$ cat config.mk
export PLATFORM = ihp-sg13g2
export DESIGN_NAME = gshare_branch_pred
export DESIGN_NICKNAME = d
export VERILOG_FILES = /design/src/rtl/bp_pkg.sv /design/src/rtl/bp_inflight_fifo.sv /design/src/rtl/gshare_branch_pred.sv
export SDC_FILE = /design/constraint.sdc
export NUM_CORES = 1
export LEC_CHECK = 0
export BUFFER_PORTS_ARGS = -buffer_cell sg13g2_buf_2
export CAP_MARGIN = 10
export CORE_MARGIN = 30
export CORE_UTILIZATION = 50
export CTS_BUF_LIST = sg13g2_buf_4 sg13g2_buf_8
export DETAILED_ROUTE_END_ITERATION = 8
export GPL_TIMING_DRIVEN = 0
export PLACE_DENSITY = 0.78
export SKIP_LAST_GASP = 1
export SYNTH_ARGS = -nofsm -noshare
export SYNTH_HDL_FRONTEND = slang
export SYNTH_SLANG_ARGS = --single-unit
$ cat constraint.sdc
create_clock -name clk -period 2.73 [get_ports clk]
set_clock_uncertainty 0.1 [all_clocks]
set_input_delay 0.546 -clock clk [delete_from_list [all_inputs] [get_ports clk]]
set_output_delay 0.546 -clock clk [all_outputs]
set_load 0.01 [all_outputs]
$ cat src/rtl/bp_pkg.sv
// ---------------------------------------------------------------------------
// bp_pkg
// Shared definitions for the gshare branch predictor:
//   - width-agnostic helpers for the saturating direction counters
//     (weakly-not-taken value, counter maximum, +/-1 saturating step);
//   - CTR_WNT / CTR_MAX for the default 2-bit counter;
//   - bp_entry_t, the in-flight entry {idx, pred, ghr} at the default widths.
// The predictor top builds a parametrised copy of the same entry layout so
// that non-default configurations stay consistent.
// ---------------------------------------------------------------------------
package bp_pkg;

    localparam int unsigned BP_PC_IDX_BITS = 6;
    localparam int unsigned BP_GHR_BITS    = 4;
    localparam int unsigned BP_CTR_BITS    = 2;

    // Weakly-not-taken value for a counter of the given width: 2**(bits-1)-1.
    function automatic logic [31:0] ctr_wnt_of(input int unsigned bits);
        return (32'd1 << (bits - 32'd1)) - 32'd1;
    endfunction

    // All-ones value for a counter of the given width.
    function automatic logic [31:0] ctr_max_of(input int unsigned bits);
        logic [31:0] res;
        if (bits >= 32'd32) begin
            res = 32'hFFFF_FFFF;
        end else begin
            res = (32'd1 << bits) - 32'd1;
        end
        return res;
    endfunction

    // Saturating step: +1 when up, -1 otherwise, clamped to [0, ctr_max].
    function automatic logic [31:0] sat_step(input logic [31:0] ctr,
                                             input logic [31:0] ctr_max,
                                             input logic        up);
        logic [31:0] res;
        if (up) begin
            if (ctr >= ctr_max) begin
                res = ctr_max;
            end else begin
                res = ctr + 32'd1;
            end
        end else begin
            if (ctr == 32'd0) begin
                res = 32'd0;
            end else begin
                res = ctr - 32'd1;
            end
        end
        return res;
    endfunction

    localparam logic [BP_CTR_BITS-1:0] CTR_WNT = BP_CTR_BITS'(ctr_wnt_of(BP_CTR_BITS));
    localparam logic [BP_CTR_BITS-1:0] CTR_MAX = BP_CTR_BITS'(ctr_max_of(BP_CTR_BITS));

    typedef struct packed {
        logic [BP_PC_IDX_BITS-1:0] idx;
        logic                      pred;
        logic [BP_GHR_BITS-1:0]    ghr;
    } bp_entry_t;

endpackage

$ cat src/rtl/bp_inflight_fifo.sv
// ---------------------------------------------------------------------------
// bp_inflight_fifo
// In-order FIFO holding unresolved branch predictions.
// Ports:
//   clk, rst      clock, synchronous active-high reset (empties the FIFO)
//   push          write push_data at the tail (ignored when full)
//   push_data     entry to store
//   pop           drop the head entry (ignored when empty)
//   flush         discard every entry; overrides push and pop
//   head_data     oldest entry (undefined content when empty)
//   count         occupancy, 0..DEPTH
//   empty, full   occupancy flags
// DEPTH must be a power of two and >= 2 so the pointers wrap naturally.
// ---------------------------------------------------------------------------
module bp_inflight_fifo #(
    parameter int unsigned DEPTH = 4,
    parameter int unsigned WIDTH = 11
) (
    input  logic                     clk,
    input  logic                     rst,
    input  logic                     push,
    input  logic [WIDTH-1:0]         push_data,
    input  logic                     pop,
    input  logic                     flush,
    output logic [WIDTH-1:0]         head_data,
    output logic [$clog2(DEPTH):0]   count,
    output logic                     empty,
    output logic                     full
);

    localparam int unsigned AW = $clog2(DEPTH);

    logic [WIDTH-1:0] mem_r [DEPTH];
    logic [AW-1:0]    wr_ptr_r;
    logic [AW-1:0]    rd_ptr_r;
    logic [AW:0]      count_r;
    logic             empty_s;
    logic             full_s;
    logic             do_push_s;
    logic             do_pop_s;

    // Occupancy flags and qualified push/pop strobes.
    always_comb begin
        empty_s   = (count_r == {(AW+1){1'b0}});
        full_s    = (count_r == (AW+1)'(DEPTH));
        do_push_s = push && !full_s && !flush;
        do_pop_s  = pop && !empty_s && !flush;
    end

    // Entry storage; no reset needed since count gates every read.
    always_ff @(posedge clk) begin
        if (do_push_s) begin
            mem_r[wr_ptr_r] <= push_data;
        end
    end

    // Pointers and occupancy; flush empties the queue like a reset.
    always_ff @(posedge clk) begin
        if (rst || flush) begin
            wr_ptr_r <= {AW{1'b0}};
            rd_ptr_r <= {AW{1'b0}};
            count_r  <= {(AW+1){1'b0}};
        end else begin
            if (do_push_s) begin
                wr_ptr_r <= wr_ptr_r + AW'(1);
            end
            if (do_pop_s) begin
                rd_ptr_r <= rd_ptr_r + AW'(1);
            end
            case ({do_push_s, do_pop_s})
                2'b10:   count_r <= count_r + (AW+1)'(1);
                2'b01:   count_r <= count_r - (AW+1)'(1);
                default: count_r <= count_r;
            endcase
        end
    end

    assign head_data = mem_r[rd_ptr_r];
    assign count     = count_r;
    assign empty     = empty_s;
    assign full      = full_s;

endmodule

$ cat src/rtl/gshare_branch_pred.sv
// ---------------------------------------------------------------------------
// gshare_branch_pred
// Gshare direction predictor: PHT of saturating counters indexed by
// pc[PC_IDX_BITS+1:2] XOR global history. Predictions return one cycle after
// the request and are queued in order with their history checkpoint until
// EX resolves them. A mispredict repairs the history from the checkpoint,
// flushes all younger in-flight entries and pulses mispredict.
// Ports:
//   clk, rst          clock, synchronous active-high reset
//   pred_req/pred_pc  prediction request from IF
//   pred_ready        FIFO not full
//   pred_valid        registered: prediction valid this cycle
//   prediction        registered: 1 = taken
//   resolve_valid     EX resolves the oldest in-flight branch
//   actual_outcome    resolved direction
//   mispredict        registered one-cycle pulse
//   inflight_cnt      FIFO occupancy
//   resolve_err       sticky: resolve seen with nothing in flight
// Optional (macro GSHARE_PRED_STATS_EN):
//   stat_preds, stat_mispreds  saturating 32-bit event counters
// GHR_BITS must be >= 2 and <= PC_IDX_BITS.
// ---------------------------------------------------------------------------
module gshare_branch_pred
    import bp_pkg::*;
#(
    parameter int unsigned PC_IDX_BITS = 6,
    parameter int unsigned GHR_BITS    = 4,
    parameter int unsigned CTR_BITS    = 2,
    parameter int unsigned INFLIGHT    = 4
) (
    input  logic                        clk,
    input  logic                        rst,
    input  logic                        pred_req,
    input  logic [31:0]                 pred_pc,
    output logic                        pred_ready,
    output logic                        pred_valid,
    output logic                        prediction,
    input  logic                        resolve_valid,
    input  logic                        actual_outcome,
    output logic                        mispredict,
    output logic [$clog2(INFLIGHT):0]   inflight_cnt,
    output logic                        resolve_err
`ifdef GSHARE_PRED_STATS_EN
    ,
    output logic [31:0]                 stat_preds,
    output logic [31:0]                 stat_mispreds
`endif
);

    localparam int unsigned PHT_DEPTH = 1 << PC_IDX_BITS;
    localparam int unsigned CNT_W     = $clog2(INFLIGHT) + 1;
    localparam int unsigned ENTRY_W   = PC_IDX_BITS + 1 + GHR_BITS;
    localparam logic [CTR_BITS-1:0] CTR_RST = CTR_BITS'(ctr_wnt_of(CTR_BITS));
    localparam logic [31:0]         CTR_TOP = ctr_max_of(CTR_BITS);

    typedef struct packed {
        logic [PC_IDX_BITS-1:0] idx;
        logic                   pred;
        logic [GHR_BITS-1:0]    ghr;
    } entry_t;

    logic [CTR_BITS-1:0]    pht_r [PHT_DEPTH];
    logic [GHR_BITS-1:0]    ghr_r;
    logic                   pred_valid_r;
    logic                   prediction_r;
    logic                   mispredict_r;
    logic                   resolve_err_r;

    logic [PC_IDX_BITS-1:0] idx_s;
    logic                   pred_bit_s;
    logic                   resolve_ok_s;
    logic                   mis_s;
    logic                   accept_s;
    logic                   err_set_s;
    logic [GHR_BITS-1:0]    ghr_next_s;
    logic [CTR_BITS-1:0]    ctr_next_s;
    entry_t                 push_entry_s;
    entry_t                 head_entry_s;
    logic [ENTRY_W-1:0]     head_bits_s;
    logic [CNT_W-1:0]       fifo_cnt_s;
    logic                   fifo_empty_s;
    logic                   fifo_full_s;
    logic                   unused_bits_s;

    // Lookup, resolve qualification, history and counter next-state.
    always_comb begin
        head_entry_s = entry_t'(head_bits_s);
        idx_s        = pred_pc[PC_IDX_BITS+1:2] ^ PC_IDX_BITS'(ghr_r);
        pred_bit_s   = pht_r[idx_s][CTR_BITS-1];
        resolve_ok_s = resolve_valid && !fifo_empty_s;
        err_set_s    = resolve_valid && fifo_empty_s;
        mis_s        = resolve_ok_s && (actual_outcome != head_entry_s.pred);
        // A mispredict in the same cycle kills the request: it is younger
        // than the branch being repaired.
        accept_s     = pred_req && !fifo_full_s && !mis_s;
        push_entry_s = '{idx: idx_s, pred: pred_bit_s, ghr: ghr_r};
        ctr_next_s   = CTR_BITS'(sat_step(32'(pht_r[head_entry_s.idx]), CTR_TOP, actual_outcome));
        ghr_next_s   = ghr_r;
        if (mis_s) begin
            ghr_next_s = {head_entry_s.ghr[GHR_BITS-2:0], actual_outcome};
        end else if (accept_s) begin
            ghr_next_s = {ghr_r[GHR_BITS-2:0], pred_bit_s};
        end else begin
            ghr_next_s = ghr_r;
        end
        // The checkpoint MSB is shifted out on repair and pc bits outside
        // the index field do not take part in the hash.
        unused_bits_s = ^{pred_pc[31:PC_IDX_BITS+2], pred_pc[1:0],
                          head_entry_s.ghr[GHR_BITS-1]};
    end

    // Pattern history table: written only by resolves, so a same-cycle
    // lookup always sees the pre-update counter.
    always_ff @(posedge clk) begin
        if (rst) begin
            for (int i = 0; i < int'(PHT_DEPTH); i++) begin
                pht_r[i] <= CTR_RST;
            end
        end else if (resolve_ok_s) begin
            pht_r[head_entry_s.idx] <= ctr_next_s;
        end
    end

    // History register and registered outputs.
    always_ff @(posedge clk) begin
        if (rst) begin
            ghr_r         <= {GHR_BITS{1'b0}};
            pred_valid_r  <= 1'b0;
            prediction_r  <= 1'b0;
            mispredict_r  <= 1'b0;
            resolve_err_r <= 1'b0;
        end else begin
            ghr_r         <= ghr_next_s;
            pred_valid_r  <= accept_s;
            prediction_r  <= accept_s & pred_bit_s;
            mispredict_r  <= mis_s;
            resolve_err_r <= resolve_err_r | err_set_s;
        end
    end

    bp_inflight_fifo #(
        .DEPTH (INFLIGHT),
        .WIDTH (ENTRY_W)
    ) u_fifo (
        .clk       (clk),
        .rst       (rst),
        .push      (accept_s),
        .push_data (push_entry_s),
        .pop       (resolve_ok_s),
        .flush     (mis_s),
        .head_data (head_bits_s),
        .count     (fifo_cnt_s),
        .empty     (fifo_empty_s),
        .full      (fifo_full_s)
    );

    assign pred_ready   = !fifo_full_s;
    assign pred_valid   = pred_valid_r;
    assign prediction   = prediction_r;
    assign mispredict   = mispredict_r;
    assign inflight_cnt = fifo_cnt_s;
    assign resolve_err  = resolve_err_r;

`ifdef GSHARE_PRED_STATS_EN
    logic [31:0] stat_preds_r;
    logic [31:0] stat_mispreds_r;

    // Saturating event counters for accepted predictions and mispredicts.
    always_ff @(posedge clk) begin
        if (rst) begin
            stat_preds_r    <= 32'd0;
            stat_mispreds_r <= 32'd0;
        end else begin
            if (accept_s && (stat_preds_r != 32'hFFFF_FFFF)) begin
                stat_preds_r <= stat_preds_r + 32'd1;
            end
            if (mis_s && (stat_mispreds_r != 32'hFFFF_FFFF)) begin
                stat_mispreds_r <= stat_mispreds_r + 32'd1;
            end
        end
    end

    assign stat_preds    = stat_preds_r;
    assign stat_mispreds = stat_mispreds_r;
`endif

endmodule
After elaboration in Yosys (flattened, before gate mapping) --
Memories as Yosys holds them, arrays and structs flattened. A register that Yosys moved wholly into a read port is not among the register bits. Cells that the tools add are included.
Cells by class: equal/unequal tests 4, reductions and logical operators 18, add/subtract/negate cells 6, mux-type cells 18, order comparisons 1, bitwise logic cells 3
Operator list (number):
- $mux 2 | 6
- $logic_and 1x1->1 | 9
- $mux 1 | 8
- $mux 4 | 2
- $add 2x1->2 const B | 3
- $mux 6 | 1
- $pmux 3 s2 | 1
- $xor 6x4->6 | 1
- $reduce_bool 2->1 | 2
- $add 3x1->3 const B | 1
- $eq 3x3->1 const B | 1
- $logic_not 1->1 | 3
- $logic_not 3->1 | 1
- $sub 3x1->3 const B | 1
- $eq 2x1->1 const B | 1
- $eq 2x2->1 const B | 1
- $ge 2x2->1 const B | 1
- $logic_not 2->1 | 1
- $reduce_or 2->1 | 1
- $sub 2x1->2 const B | 1
- $and 1x1->1 | 1
- $logic_or 1x1->1 | 1
- $ne 1x1->1 | 1
- $or 1x1->1 | 1
Word-level totals: output and inout bits 8, memories kept 2, bits of input ports 37, RAM bits 172, register bits 15
Memory list:
- pht_r | depth 64, bits a word 2, read ports 2, clocked after memory_dff 0, wr ports 64, RTL line gshare_branch_pred.sv:62 | logic [CTR_BITS-1:0] pht_r [PHT_DEPTH];
- u_fifo.mem_r | depth 4, bits a word 11, read ports 1, clocked after memory_dff 1, wr ports 1, RTL line bp_inflight_fifo.sv:33 | logic [WIDTH-1:0] mem_r [DEPTH];

Logic depth before layout (Yosys ltp) --
Gate-level depths: netlist (run 1).
word-level depth 10, depth in mapped cells 15, gate-level depth less buffers 8

By module --
Synthesis (run 1) repeated with hierarchy kept, for this count alone.
Second synthesis, totals: cell total of the unflattened synthesis 903, area, all modules 18460.5 µm²
Modules (own cells, without submodules):
- gshare_branch_pred | cells each 741, area an instance 14029.7 µm², instances 1
- bp_inflight_fifo | cells each 162, area an instance 4430.8 µm², instances 1

Worst setup path after synthesis (run 1) --
No wires, ideal clock.
kind flip-flop to flip-flop, start register with a tool-made name, end memory pht_r[10][1], period minus slack after synthesis 2072 ps, buffers on the path 5, path slack 658 ps, arrival 1850 ps, data required time 2508 ps, stages on the path, launching flop included 14, cells stage by stage dfrbpq_1 -> buf_16 -> mux4_1 -> buf_8 -> buf_16 -> inv_1 -> mux4_1 -> nand3_1 -> and4_1 -> nand4_1 -> buf_8 -> buf_16 -> o21ai_1 -> o21ai_1
RTL lines (RTL line):
- end, declared | gshare_branch_pred.sv:62

==> results.md, run 1 <==
* Status: complete, but fails checks
* Violated checks: fanout limit
* Largest stage delay, worst path at 0.24 ns
* Pin count of the biggest net entering global routing at 17
* Synth Flop Type: dfrbpq_1
* H-tree depth at 5
* Req. time, crit path at ~2.8 ns
* Yosys warning count at 1
* # Taps at 0
* CTS tree: done
* Lkg Pwr at between 1000 and 1500 nW
* Count of pins over their slew limit at 0
* Wire length per cell at 32.86 um
* Yosys top cell area share at between 40 and 50%
* CP Capture Type: flop
* Mapped Avg Cell Area at around 17 um2
* Setup violators final at 0
* CP dominant cell by count: buf_8
* Row count at 53
* Initial antenna violation count at 0
* Max-fanout violation count at 1
* Crit path to: pht_r[58][1]$_SDFFCE_PN0P_
* Placed Instances at between 1000 and 1500
* Count of cell types in the netlist at 36
* Layout cell share with drive strength beyond 1 at 13.98%
* Layout area overhead at 20.10%
* CTS buffer count at between 40 and 50
* Max-cap viol count at 0
* Post-Synthesis Cells at 1171
* Chip Width at between 200 and 300 um
* Power Total at between 8 and 9 mW
* TritonRoute pass-1 iters at 5
* Reg2reg path depth at 19
* CTS Buffer Depth at 3
* Register area share after synthesis at about 44%
* Die ar. at between 60000 and 70000 um2
* VDD IR max at between 10000 and 15000 uV
* Tmin final at about 2.7 ns
* HPWL Detailed at ~37000 um
* Diodes inserted at 0
* HP Class: flop to flop
* Via density at 6.786
* Residual DRC at 0
* Drt total wl at 50310 um
* Nets@finish at around 1600
* Synth top area cells: dfrbpq_1 44%, mux4_1 8.9%, o21ai_1 6.4%, nor2_1 5.7%, a21oi_1 4.3%
* Clock root cell: buf_8
* Die Span Y at approximately 260 um
* Core area at 40390 um2
* Most frequent cell after synthesis: dfrbpq_1
* Cts hold-fix bufs at 0
* R2r setup slk at ~0.069 ns
* Final worst-path cycle share at roughly 100%
* CTS sink count at about 190
* I/O Pins at 45
* Synthesized cell area at between 20000 and 25000 um2
* Area of the multi-input gates at roughly 9600 um2
* Clock-pin slew on the worst setup and hold paths at about 0.030 ns
* Via count of the first global-routing pass at around 9900
* DR iter-0 viols at ~900
* Worst setup SP type: flop
* Crit-path slowest cell: mux4_1
* Fmax at around 380 MHz
* CP arrival at 2.74 ns
* First-pass GRT wire length at between 70000 and 80000 um
* Register area at just over 9000 um2
* R2R Path End: pht_r[58][1]$_SDFFCE_PN0P_
* Crit path cell chain: buf_16 > mux4_1 > buf_8 > buf_16 > buf_16 > buf_16 > buf_8 > mux4_1 > a221oi_1 > nor4_2 > nand4_1 > buf_2 > buf_1 > a21oi_2 > buf_8 > buf_8 > buf_8 > buf_4 > o21ai_1
* Finished Layout Cells at about 1500
* Seq cells post-synth at roughly 190
* Final ANT Viol Nets at 0
* Buffers added on ports at 15
* Worst rel slew slack at between 70% and 80%
* Worst Setup Path Type: flop to flop
* Fin. Hold Viols at 0
* Power Density at 365.6 nW/um2
* GRT overflow at 0
* Worst-skew pair later-pin latency at slightly above 0.3 ns
* Fill cell count at a little over 2000
* Starting Density at 50.66%
* Worst slew pin tran at roughly 0.66 ns
* Synth cell count leaders: 185 x dfrbpq_1, 161 x nor2_1, 145 x o21ai_1
* Vias at approximately 10000
* Top cell type by total area after synthesis: dfrbpq_1
* GRT Overall Usage at under 10%
* Placer congestion estimate at 0.5090
* Crit-path max FO at 8
* Final Util at 60.84%
-- cells by family (layout without fill, tap and decap cells) --
kind of cell           count (synthesis)  count (layout)  share of synthesized area (%)
AND/OR/NAND/NOR                      409             409                          17.39
AO/OA/AOI/OAI                        331             331                          15.67
flip-flops                           185             185                          44.30
buffers and inverters                143             319                          9.047
multiplexers                          92              92                          12.84
XOR/XNOR                              10              10                         0.7096
other                                  1             185                        0.03548
-- cell type report --
type | instances | share of cell area (%)
Multi-Input combinational cell | 842 | 38.91
Sequential cell | 185 | 36.89
Clock inverter | 7 | 0.1551
Clock buffer | 49 | 4.704
Tie cell | 185 | 5.464
Timing Repair Buffer | 121 | 6.100
Inverter | 14 | 0.3175
Buffer | 128 | 7.458
-- report_power, final --
group / switching, mW / internal, mW
registers: 0.0705 / 3.77
clock network: 0.815 / 1.32
logic: 1.45 / 1.56
total: 2.33 / 6.65
-- layer usage --
| layer | track usage, % | wire, um | up-vias |
|---|---|---|---|
| Metal2 | 22.81 | 23940 | 4776 |
| Metal4 | 1.684 | 5378 | 18 |
| Metal5 | 0.03491 | 149 | - |
| Metal3 | 14.12 | 20840 | 688 |
| Metal1 | - | - | 4908 |
-- through the flow --
step                TNS, ns  worst slack [ns]  hold slack (ns)  instance area [um2]
global placement          0            0.3123           0.1750                21930
detailed placement  -120.89            -1.147           0.1760                22630
CTS                       0          0.005442           0.1835                24080
global route        -0.2162          -0.02985           0.2112                24570
finish                    0           0.06912           0.1817                24570
floorplan                 0            0.6582           0.1625                21790
-- how the worst min path moves through the flow --
stage / endpoint / startpoint / depth (start not counted)
final: resolve_err$_SDFF_PP0_ / resolve_err$_SDFF_PP0_ / 2
after global routing: resolve_err$_SDFF_PP0_ / resolve_err$_SDFF_PP0_ / 2
after CTS: resolve_err$_SDFF_PP0_ / resolve_err$_SDFF_PP0_ / 2
after detailed placement: resolve_err$_SDFF_PP0_ / resolve_err$_SDFF_PP0_ / 2
after global placement: resolve_err$_SDFF_PP0_ / resolve_err$_SDFF_PP0_ / 2
after floorplan: u_fifo.mem_r[3][7]$_DFFE_PP_ / u_fifo.mem_r[3][7]$_DFFE_PP_ / 2
-- state kept, by name, summed over array words and instances, names as in the netlist, named ones only --
signal	flops
u_fifo.rd_ptr_r	2
u_fifo.count	3
ghr_r	4
u_fifo.wr_ptr_r	2
mispredict	1
prediction	1
u_fifo.mem_r	40
pht_r	128
pred_valid	1
resolve_err	1
-- critical path: cells and delay by family (launching register included) --
family	cells	cell delay, ns
AOI/OAI and AO/OA	3	0.30
muxes	2	0.46
DFF	1	0.22
and+or+nand+nor	2	0.32
buffers and inverters	12	1.12
-- placed cells by master, fill, tap and decap left out, types with 35 or more instances in the layout --
cell type,instances
nor2_1,161
a22oi_1,78
buf_4,35
a21oi_1,92
mux4_1,48
buf_2,64
nand2_1,99
tiehi,185
mux2_1,44
nand3b_1,64
dfrbpq_1,184
o21ai_1,145
buf_1,98
buf_8,87
-- what timing repair did --
action	4_1_cts	5_1_grt
gates resized for setup	65	64
hold endpoints to repair	0	0
cloned	0	0
setup endpoints to repair	142	118
setup buffers	2	7
pin swaps	6	23
No activity file was read; power rests on OpenSTA's default activity.
==> run 2, diff against run 1 <==
--- a/config.mk
+++ b/config.mk
@@ -5,6 +5,7 @@
 export SDC_FILE = /design/constraint.sdc
 export NUM_CORES = 1
 export LEC_CHECK = 0
+export ABC_AREA = 1
 export BUFFER_PORTS_ARGS = -buffer_cell sg13g2_buf_2
 export CAP_MARGIN = 10
 export CORE_MARGIN = 30
==> results.md, run 2 <==
* Status: complete, but fails checks
* Violated checks: fanout limit
* Via count of the first global-routing pass at 10140 (+2.4%)
* Worst rel slew slack at 82.26% (+8.5 points)
* Pre-CTS setup slack at -1.244 ns (-0.09658 ns)
* Initial antenna violation count at 0 (unchanged)
* Layout area overhead at 20.31%
* Drt total wl at 51120 um (+1.6%)
* GRT overflow at 0 (unchanged)
* Tmin final at 2.600 ns (-0.06046 ns)
* Commonest non-fill, non-tap cell in the layout: nand2_1
* HPWL Detailed at 38410 um (+3.2%)
* Biggest register: pht_r
* Clock-pin slew on the worst setup and hold paths at 0.03 ns (about the same)
* CP arrival at 2.69 ns (-0.05 ns)
* Yosys top cell area share at 45.22% (+0.92 points)
* Via density at 6.352 (-6.4%)
* Nets@finish at 1731 (+11%)
* Sequential share of power at 33.3% (-9.5 points)
* Wire length per cell at 30.09 um (-8.4%)
* Most frequent cell after synthesis: nand2_1
* Worst setup SP type: flop
* Worst slew pin tran at 0.4449 ns (-0.2141 ns)
* Setup violators final at 0 (unchanged)
* Synthesized cell area at 20040 um2 (-2.0%)
* Crit-path max FO at 8 (unchanged)
* CTS buffer count at 49 (unchanged)
* Synth top area cells: dfrbpq_1 45%, nand2_1 7.4%, nand3_1 6.3%, nor2_1 5.2%, o21ai_1 4.9%
* Starting Density at 51.06% (+0.40 points)
* Max-cap viol count at 0 (unchanged)
* DR iter-0 viols at 1051 (+17%)
* Clock root cell: buf_8
* GRT Overall Usage at 9.656% (+0.27 points)
* Row count at 52 (-1.9%)
* Fill cell count at 2080 (+3.3%)
* Logic pwr share at 49.4% (+16 points)
* VDD IR max at 7199 uV (-39%)
* Sw Ratio at 34.89% (+8.9 points)
* Max-fanout violation count at 1 (unchanged)
* Residual DRC at 0 (unchanged)
* HP Class: flop to flop
* Fmax at 384.6 MHz (+2.3%)
* Placed Instances at 1612 (+9.9%)
* Final worst-path cycle share at 95.25% (-2.2 points)
* Fin. Hold Viols at 0 (unchanged)
* Lkg Pwr at 1096 nW (-5.2%)
* Register area share after synthesis at 45.22% (+0.92 points)
* Core area at 39250 um2 (-2.8%)
* TritonRoute pass-1 iters at 5 (unchanged)
* Highest-count cells in the layout ignoring fill and taps: 191 x nand2_1, 185 x tiehi, 184 x dfrbpq_1
* CP Capture Type: flop
* Int Power at 8.077 mW (+21%)
* Clk pwr share at 17.2% (-6.6 points)
* Worst hold slack at 0.1874 ns (+0.005638 ns)
* I/O Pins at 45 (unchanged)
* Placer congestion estimate at 0.5417 (+6.4%)
* Top cell type by total area after synthesis: dfrbpq_1
* Count of cell types in the netlist at 30 (-17%)
* Pin count of the biggest net entering global routing at 17 (unchanged)
* Layout cell share with drive strength beyond 1 at 18.83% (+4.9 points)
* Post-Synthesis Cells at 1329 (+13%)
* Worst-skew pair later-pin latency at 0.31 ns (about the same)
* Count of pins over their slew limit at 0 (unchanged)
* H-tree depth at 5 (unchanged)
* Mapped Avg Cell Area at 15.08 um2 (-14%)
* CTS sink count at 185 (unchanged)
* RSZ-0062 raised after global routing: false
* Worst Setup Path Type: flop to flop
* Finished Layout Cells at 1699 (+11%)
* Vias at 10790 (+3.9%)
* Top flop regs: pht_r x128, u_fifo.mem_r x40, ghr_r x4
* Diodes inserted at 0 (unchanged)
* Synth cell count leaders: 203 x nand2_1, 185 x dfrbpq_1, 144 x nor2_1
* Power Density at 514.6 nW/um2 (+41%)
* Yosys warning count at 1 (unchanged)
* CTS Buffer Depth at 3 (unchanged)
* Chip Width at 260.2 um (-0.79%)
* Req. time, crit path at 2.82 ns (about the same)
* CTS tree: done
* Die Span Y at 260.2 um (-0.79%)
* Die ar. at 67700 um2 (-1.6%)
* Final setup margin at 0.1296 ns (+0.06046 ns)
* Seq cells post-synth at 185 (unchanged)
* # Taps at 0 (unchanged)
* Net switching power at 4.328 mW (+86%)
* Largest register FFs at 128 (unchanged)
* Buffers added on ports at 17 (+2)
* First-pass GRT wire length at 75200 um (+1.9%)
* Final ANT Viol Nets at 0 (unchanged)
* Synth Flop Type: dfrbpq_1
run 2: final cells by class:
class	count	area (um2)	share of cell area (%)
buffer	73	1464	6.073
clock inverter	7	38.10	0.1580
sequential	185	9065	37.60
inverter	95	557.0	2.310
timing repair buffer	131	1430	5.930
tie	185	1343	5.569
clock buffer	49	1156	4.794
multi-input combinational	974	9057	37.57
run 2: worst paths after layout:
kind,slack (ns),cells past startpoint,start,end
max,0.13,22,flop,pht_r[58][1]$_SDFFCE_PN0P_
min,0.19,2,u_fifo.mem_r[2][4]$_DFFE_PP_,u_fifo.mem_r[2][4]$_DFFE_PP_
max reg2reg,0.13,22,flop,pht_r[58][1]$_SDFFCE_PN0P_
min reg2reg,0.19,2,u_fifo.mem_r[2][4]$_DFFE_PP_,u_fifo.mem_r[2][4]$_DFFE_PP_
run 2: kinds of logic (layout without fill, tap and decap cells):
logic type / Yosys count / after routing / share of synthesized area, %
AO/OA/AOI/OAI: 246 / 246 / 12.89
XOR/XNOR: 5 / 5 / 0.3622
buffers and inverters: 169 / 355 / 10.07
flip-flops: 185 / 185 / 45.22
other: 1 / 185 / 0.03622
AND/OR/NAND/NOR: 723 / 723 / 31.42
run 2: routing by layer:
layer   global-route usage, %  part of all wire (%)  wire length (um)
Metal4                 0.7599                    11              5626
Metal3                  15.08                    43             21910
Metal5                 0.1155                  0.82               420
Metal2                  23.62                    45             23160
run 2: worst max-delay path: stages (launching register included):
cell	delay [ns]
dfrbpq_2	0.25
buf_16	0.10
buf_4	0.12
buf_8	0.09
buf_2	0.13
a21oi_1	0.09
o21ai_1	0.07
nand2_2	0.15
inv_1	0.12
nor2_1	0.08
inv_1	0.10
buf_2	0.16
a21oi_1	0.06
nor2_1	0.07
nand2_1	0.07
nor2_2	0.10
nand2_2	0.10
buf_16	0.10
buf_8	0.11
buf_16	0.09
buf_4	0.10
nand3_1	0.07
nand2b_2	0.05
run 2: power groups by stage:
stage	Sequential (mW)	Combinational [mW]	Clock (mW)
global placement	4.15	4.76	0
finish	4.14	6.13	2.14
CTS	4.14	5.51	2.14
floorplan	4.13	3.53	0
global route	4.16	6.46	2.26
detailed placement	4.16	5.30	0
run 2: metrics by stage:
| step | TNS, ns | total power [mW] | cell area [um2] | utilization, % |
|---|---|---|---|---|
| final | 0 | 12.41 | 24110 | 61.43 |
| after global routing | 0 | 12.87 | 24110 | 61.43 |
| after CTS | 0 | 11.79 | 23590 | 60.11 |
| after detailed placement | -132.33 | 9.461 | 22120 | 56.37 |
| after global placement | 0 | 8.918 | 21530 | 54.85 |
| after floorplan | 0 | 7.661 | 21380 | - |
run 2: what timing repair did:
| item | in CTS | in global routing |
|---|---|---|
| pin swaps | 5 | 23 |
| setup buffers | 6 | 26 |
| setup endpoints to repair | 152 | 146 |
| hold buffers | 0 | 0 |
| resized for setup | 62 | 56 |
==> run 3, diff against run 2 <==
--- a/config.mk
+++ b/config.mk
@@ -12,9 +12,11 @@
 export CORE_UTILIZATION = 50
 export CTS_BUF_LIST = sg13g2_buf_4 sg13g2_buf_8
 export DETAILED_ROUTE_END_ITERATION = 8
+export GPL_ROUTABILITY_DRIVEN = 0
 export GPL_TIMING_DRIVEN = 0
 export PLACE_DENSITY = 0.78
 export SKIP_LAST_GASP = 1
 export SYNTH_ARGS = -nofsm -noshare
 export SYNTH_HDL_FRONTEND = slang
+export SYNTH_HIERARCHICAL = 1
 export SYNTH_SLANG_ARGS = --single-unit
==> results.md, run 3 <==
* Violated checks: fanout limit
* Final worst-path cycle share at 96.38% (+1.1 points)
* TritonRoute pass-1 iters at 5 (unchanged)
* Buffers added on ports at 18 (+1)
* Chip Width at 260.9 um (+0.27%)
* Highest-count cells in the layout ignoring fill and taps: 208 x nand2_1, 185 x tiehi, 183 x dfrbpq_1
* Starting Density at 50.20% (-0.86 points)
* R2r setup slk at 0.1 ns (-0.03 ns)
* CTS tree: done
* VDD IR max at 8738 uV (+21%)
* Worst Setup Path Type: flop to flop
* Worst slew pin tran at 0.4393 ns (-0.005564 ns)
* Via density at 6.438 (+1.3%)
* Count of pins over their slew limit at 0 (unchanged)
* CTS Buffer Depth at 3 (unchanged)
* HP Class: flop to flop
* CTS buffer count at 49 (unchanged)
* GRT Overall Usage at 10.08% (+0.42 points)
* Crit-path max FO at 8 (unchanged)
* Tmin final at 2.631 ns (+0.03084 ns)
* DR iter-0 viols at 853 (-19%)
* Core area at 40200 um2 (+2.4%)
* Worst setup SP type: flop
* Status: complete, but fails checks
* Synthesized cell area at 20180 um2 (+0.70%)
* WP buf/inv at 11 (unchanged)
* Power Total at 11.44 mW (-7.8%)
* Via count of the first global-routing pass at 10500 (+3.6%)
* Mapped Avg Cell Area at 14.82 um2 (-1.7%)
* Final ANT Viol Nets at 0 (unchanged)
* Vias at 11150 (+3.3%)
* Pre-CTS setup slack at -1.562 ns (-0.3186 ns)
* Drt total wl at 53850 um (+5.3%)
* Setup violators final at 0 (unchanged)
* Lkg Pwr at 1147 nW (+4.7%)
* GRT overflow at 0 (unchanged)
* Crit-path slowest cell: dfrbpq_2
* Layout area overhead at 22.54%
* Layout cell share with drive strength beyond 1 at 19.11% (+0.28 points)
* First-pass GRT wire length at 78180 um (+4.0%)
* Commonest non-fill, non-tap cell in the layout: nand2_1
* Initial antenna violation count at 0 (unchanged)
* # Taps at 0 (unchanged)
* Pin count of the biggest net entering global routing at 17 (unchanged)
* RSZ-0062 raised after global routing: true
* Max-cap viol count at 0 (unchanged)
* Fmax at 380.0 MHz (-1.2%)
* Yosys warning count at 4 (+3)
* Largest register FFs at 128 (unchanged)
* I/O Pins at 45 (unchanged)
* Row count at 53 (+1.9%)
* Wire length per cell at 31.09 um (+3.3%)
* Area of the multi-input gates at 8976 um2 (-0.90%)
* Die Span Y at 260.9 um (+0.27%)
* Worst rel slew slack at 82.48% (+0.22 points)
* Crit path max-delay family: buffers and inverters
* Top flop regs: pht_r x128, u_fifo/mem_r x40, ghr_r x4
* Clock root cell: buf_8
* Worst min-delay path startpoint: resolve_err$_SDFF_PP0_
* Post-Synthesis Cells at 1362 (+2.5%)
* Final Util at 61.52% (+0.092 points)
* Largest stage delay, worst path at 0.23 ns (-0.02 ns)
* Residual DRC at 0 (unchanged)
* Wire length on Metal2 at 23880 um (+3.1%)
* Max-fanout violation count at 1 (unchanged)
* Clock-pin slew on the worst setup and hold paths at 0.03 ns (about the same)
* Worst-skew pair later-pin latency at 0.32 ns (about the same)
* Die ar. at 68070 um2 (+0.53%)
* Final setup margin at 0.09874 ns (-0.03084 ns)
* Fill cell count at 2040 (-1.9%)
* CTS sink count at 185 (unchanged)
* Fin. Hold Viols at 0 (unchanged)
* DR WL Metal4 at 6094 um (+8.3%)
* WL Metal3 at 23450 um (+7.0%)
* H-tree depth at 5 (unchanged)
* CP arrival at 2.71 ns (+0.02 ns)
* Biggest register: pht_r
* HPWL Detailed at 39220 um (+2.1%)
* Nets@finish at 1764 (+1.9%)
* Diodes inserted at 0 (unchanged)
* Register area at 9067 um2 (about the same)
* Power Density at 462.7 nW/um2 (-10%)
* CP Capture Type: flop
* Req. time, crit path at 2.81 ns (about the same)
## run 3: worst reg2reg max path, stage by stage, from the launching register on
cell      delay, ns
dfrbpq_2       0.23
inv_4          0.06
buf_8          0.08
buf_8          0.08
nand2_1        0.05
a22oi_1        0.21
buf_16         0.14
buf_16         0.08
nor2_1         0.07
nand2_2        0.06
buf_8          0.09
buf_8          0.09
o21ai_1        0.07
nor2_1         0.09
nand2_2        0.09
nand2_2        0.05
nand2_2        0.08
nor2_2         0.11
nand3_1        0.10
nand2_1        0.06
nand2_2        0.08
buf_16         0.10
buf_16         0.09
buf_16         0.08
buf_4          0.10
a21oi_2        0.07
## run 3: final timing paths
path                           endpoint  depth (start not counted)
max          pht_r[18][0]$_SDFFCE_PN1P_                         25
min              resolve_err$_SDFF_PP0_                          2
max reg2reg  pht_r[18][0]$_SDFFCE_PN1P_                         25
min reg2reg      resolve_err$_SDFF_PP0_                          2
## run 3: through the flow
stage	instances	cell area [um2]	hold WS, ns	TNS [ns]
2_1_floorplan	1545	21510	0.1680	0
3_3_place_gp	1563	21670	0.1732	0
3_5_place_dp	1646	22270	0.1827	-160.79
4_1_cts	1709	23960	0.1908	-0.01243
5_1_grt	1732	24730	0.2083	-0.7272
6_report	1732	24730	0.1859	0
## run 3: routing by layer
metal	vias up	track usage [%]	part of all wire (%)
Metal1	5197	-	-
Metal2	5098	23.15	44
Metal3	802	16.42	44
Metal4	53	1.510	11
Metal5	-	0.04520	0.79
## run 3: layout make-up
| type | count | share of cell area (%) |
|---|---|---|
| Inverter | 129 | 3.184 |
| Multi-Input combinational cell | 969 | 36.30 |
| Timing Repair Buffer | 133 | 7.469 |
| Clock buffer | 49 | 4.674 |
| Clock inverter | 7 | 0.1541 |
| Buffer | 75 | 6.127 |
| Tie cell | 185 | 5.430 |
| Sequential cell | 185 | 36.66 |
## run 3: power by group
part,total (mW),internal [mW],switching [mW]
Sequential,4.05,3.94,0.116
Combinational,5.24,2.44,2.80
Clock,2.15,1.32,0.827
Total,11.4,7.70,3.74
## run 3: what timing repair did
item / 4_1_cts / 5_1_grt
pin swaps: 12 / 29
setup endpoints to repair: 128 / 117
setup buffers: 9 / 23
hold buffers: 0 / 0
gates resized for setup: 97 / 59
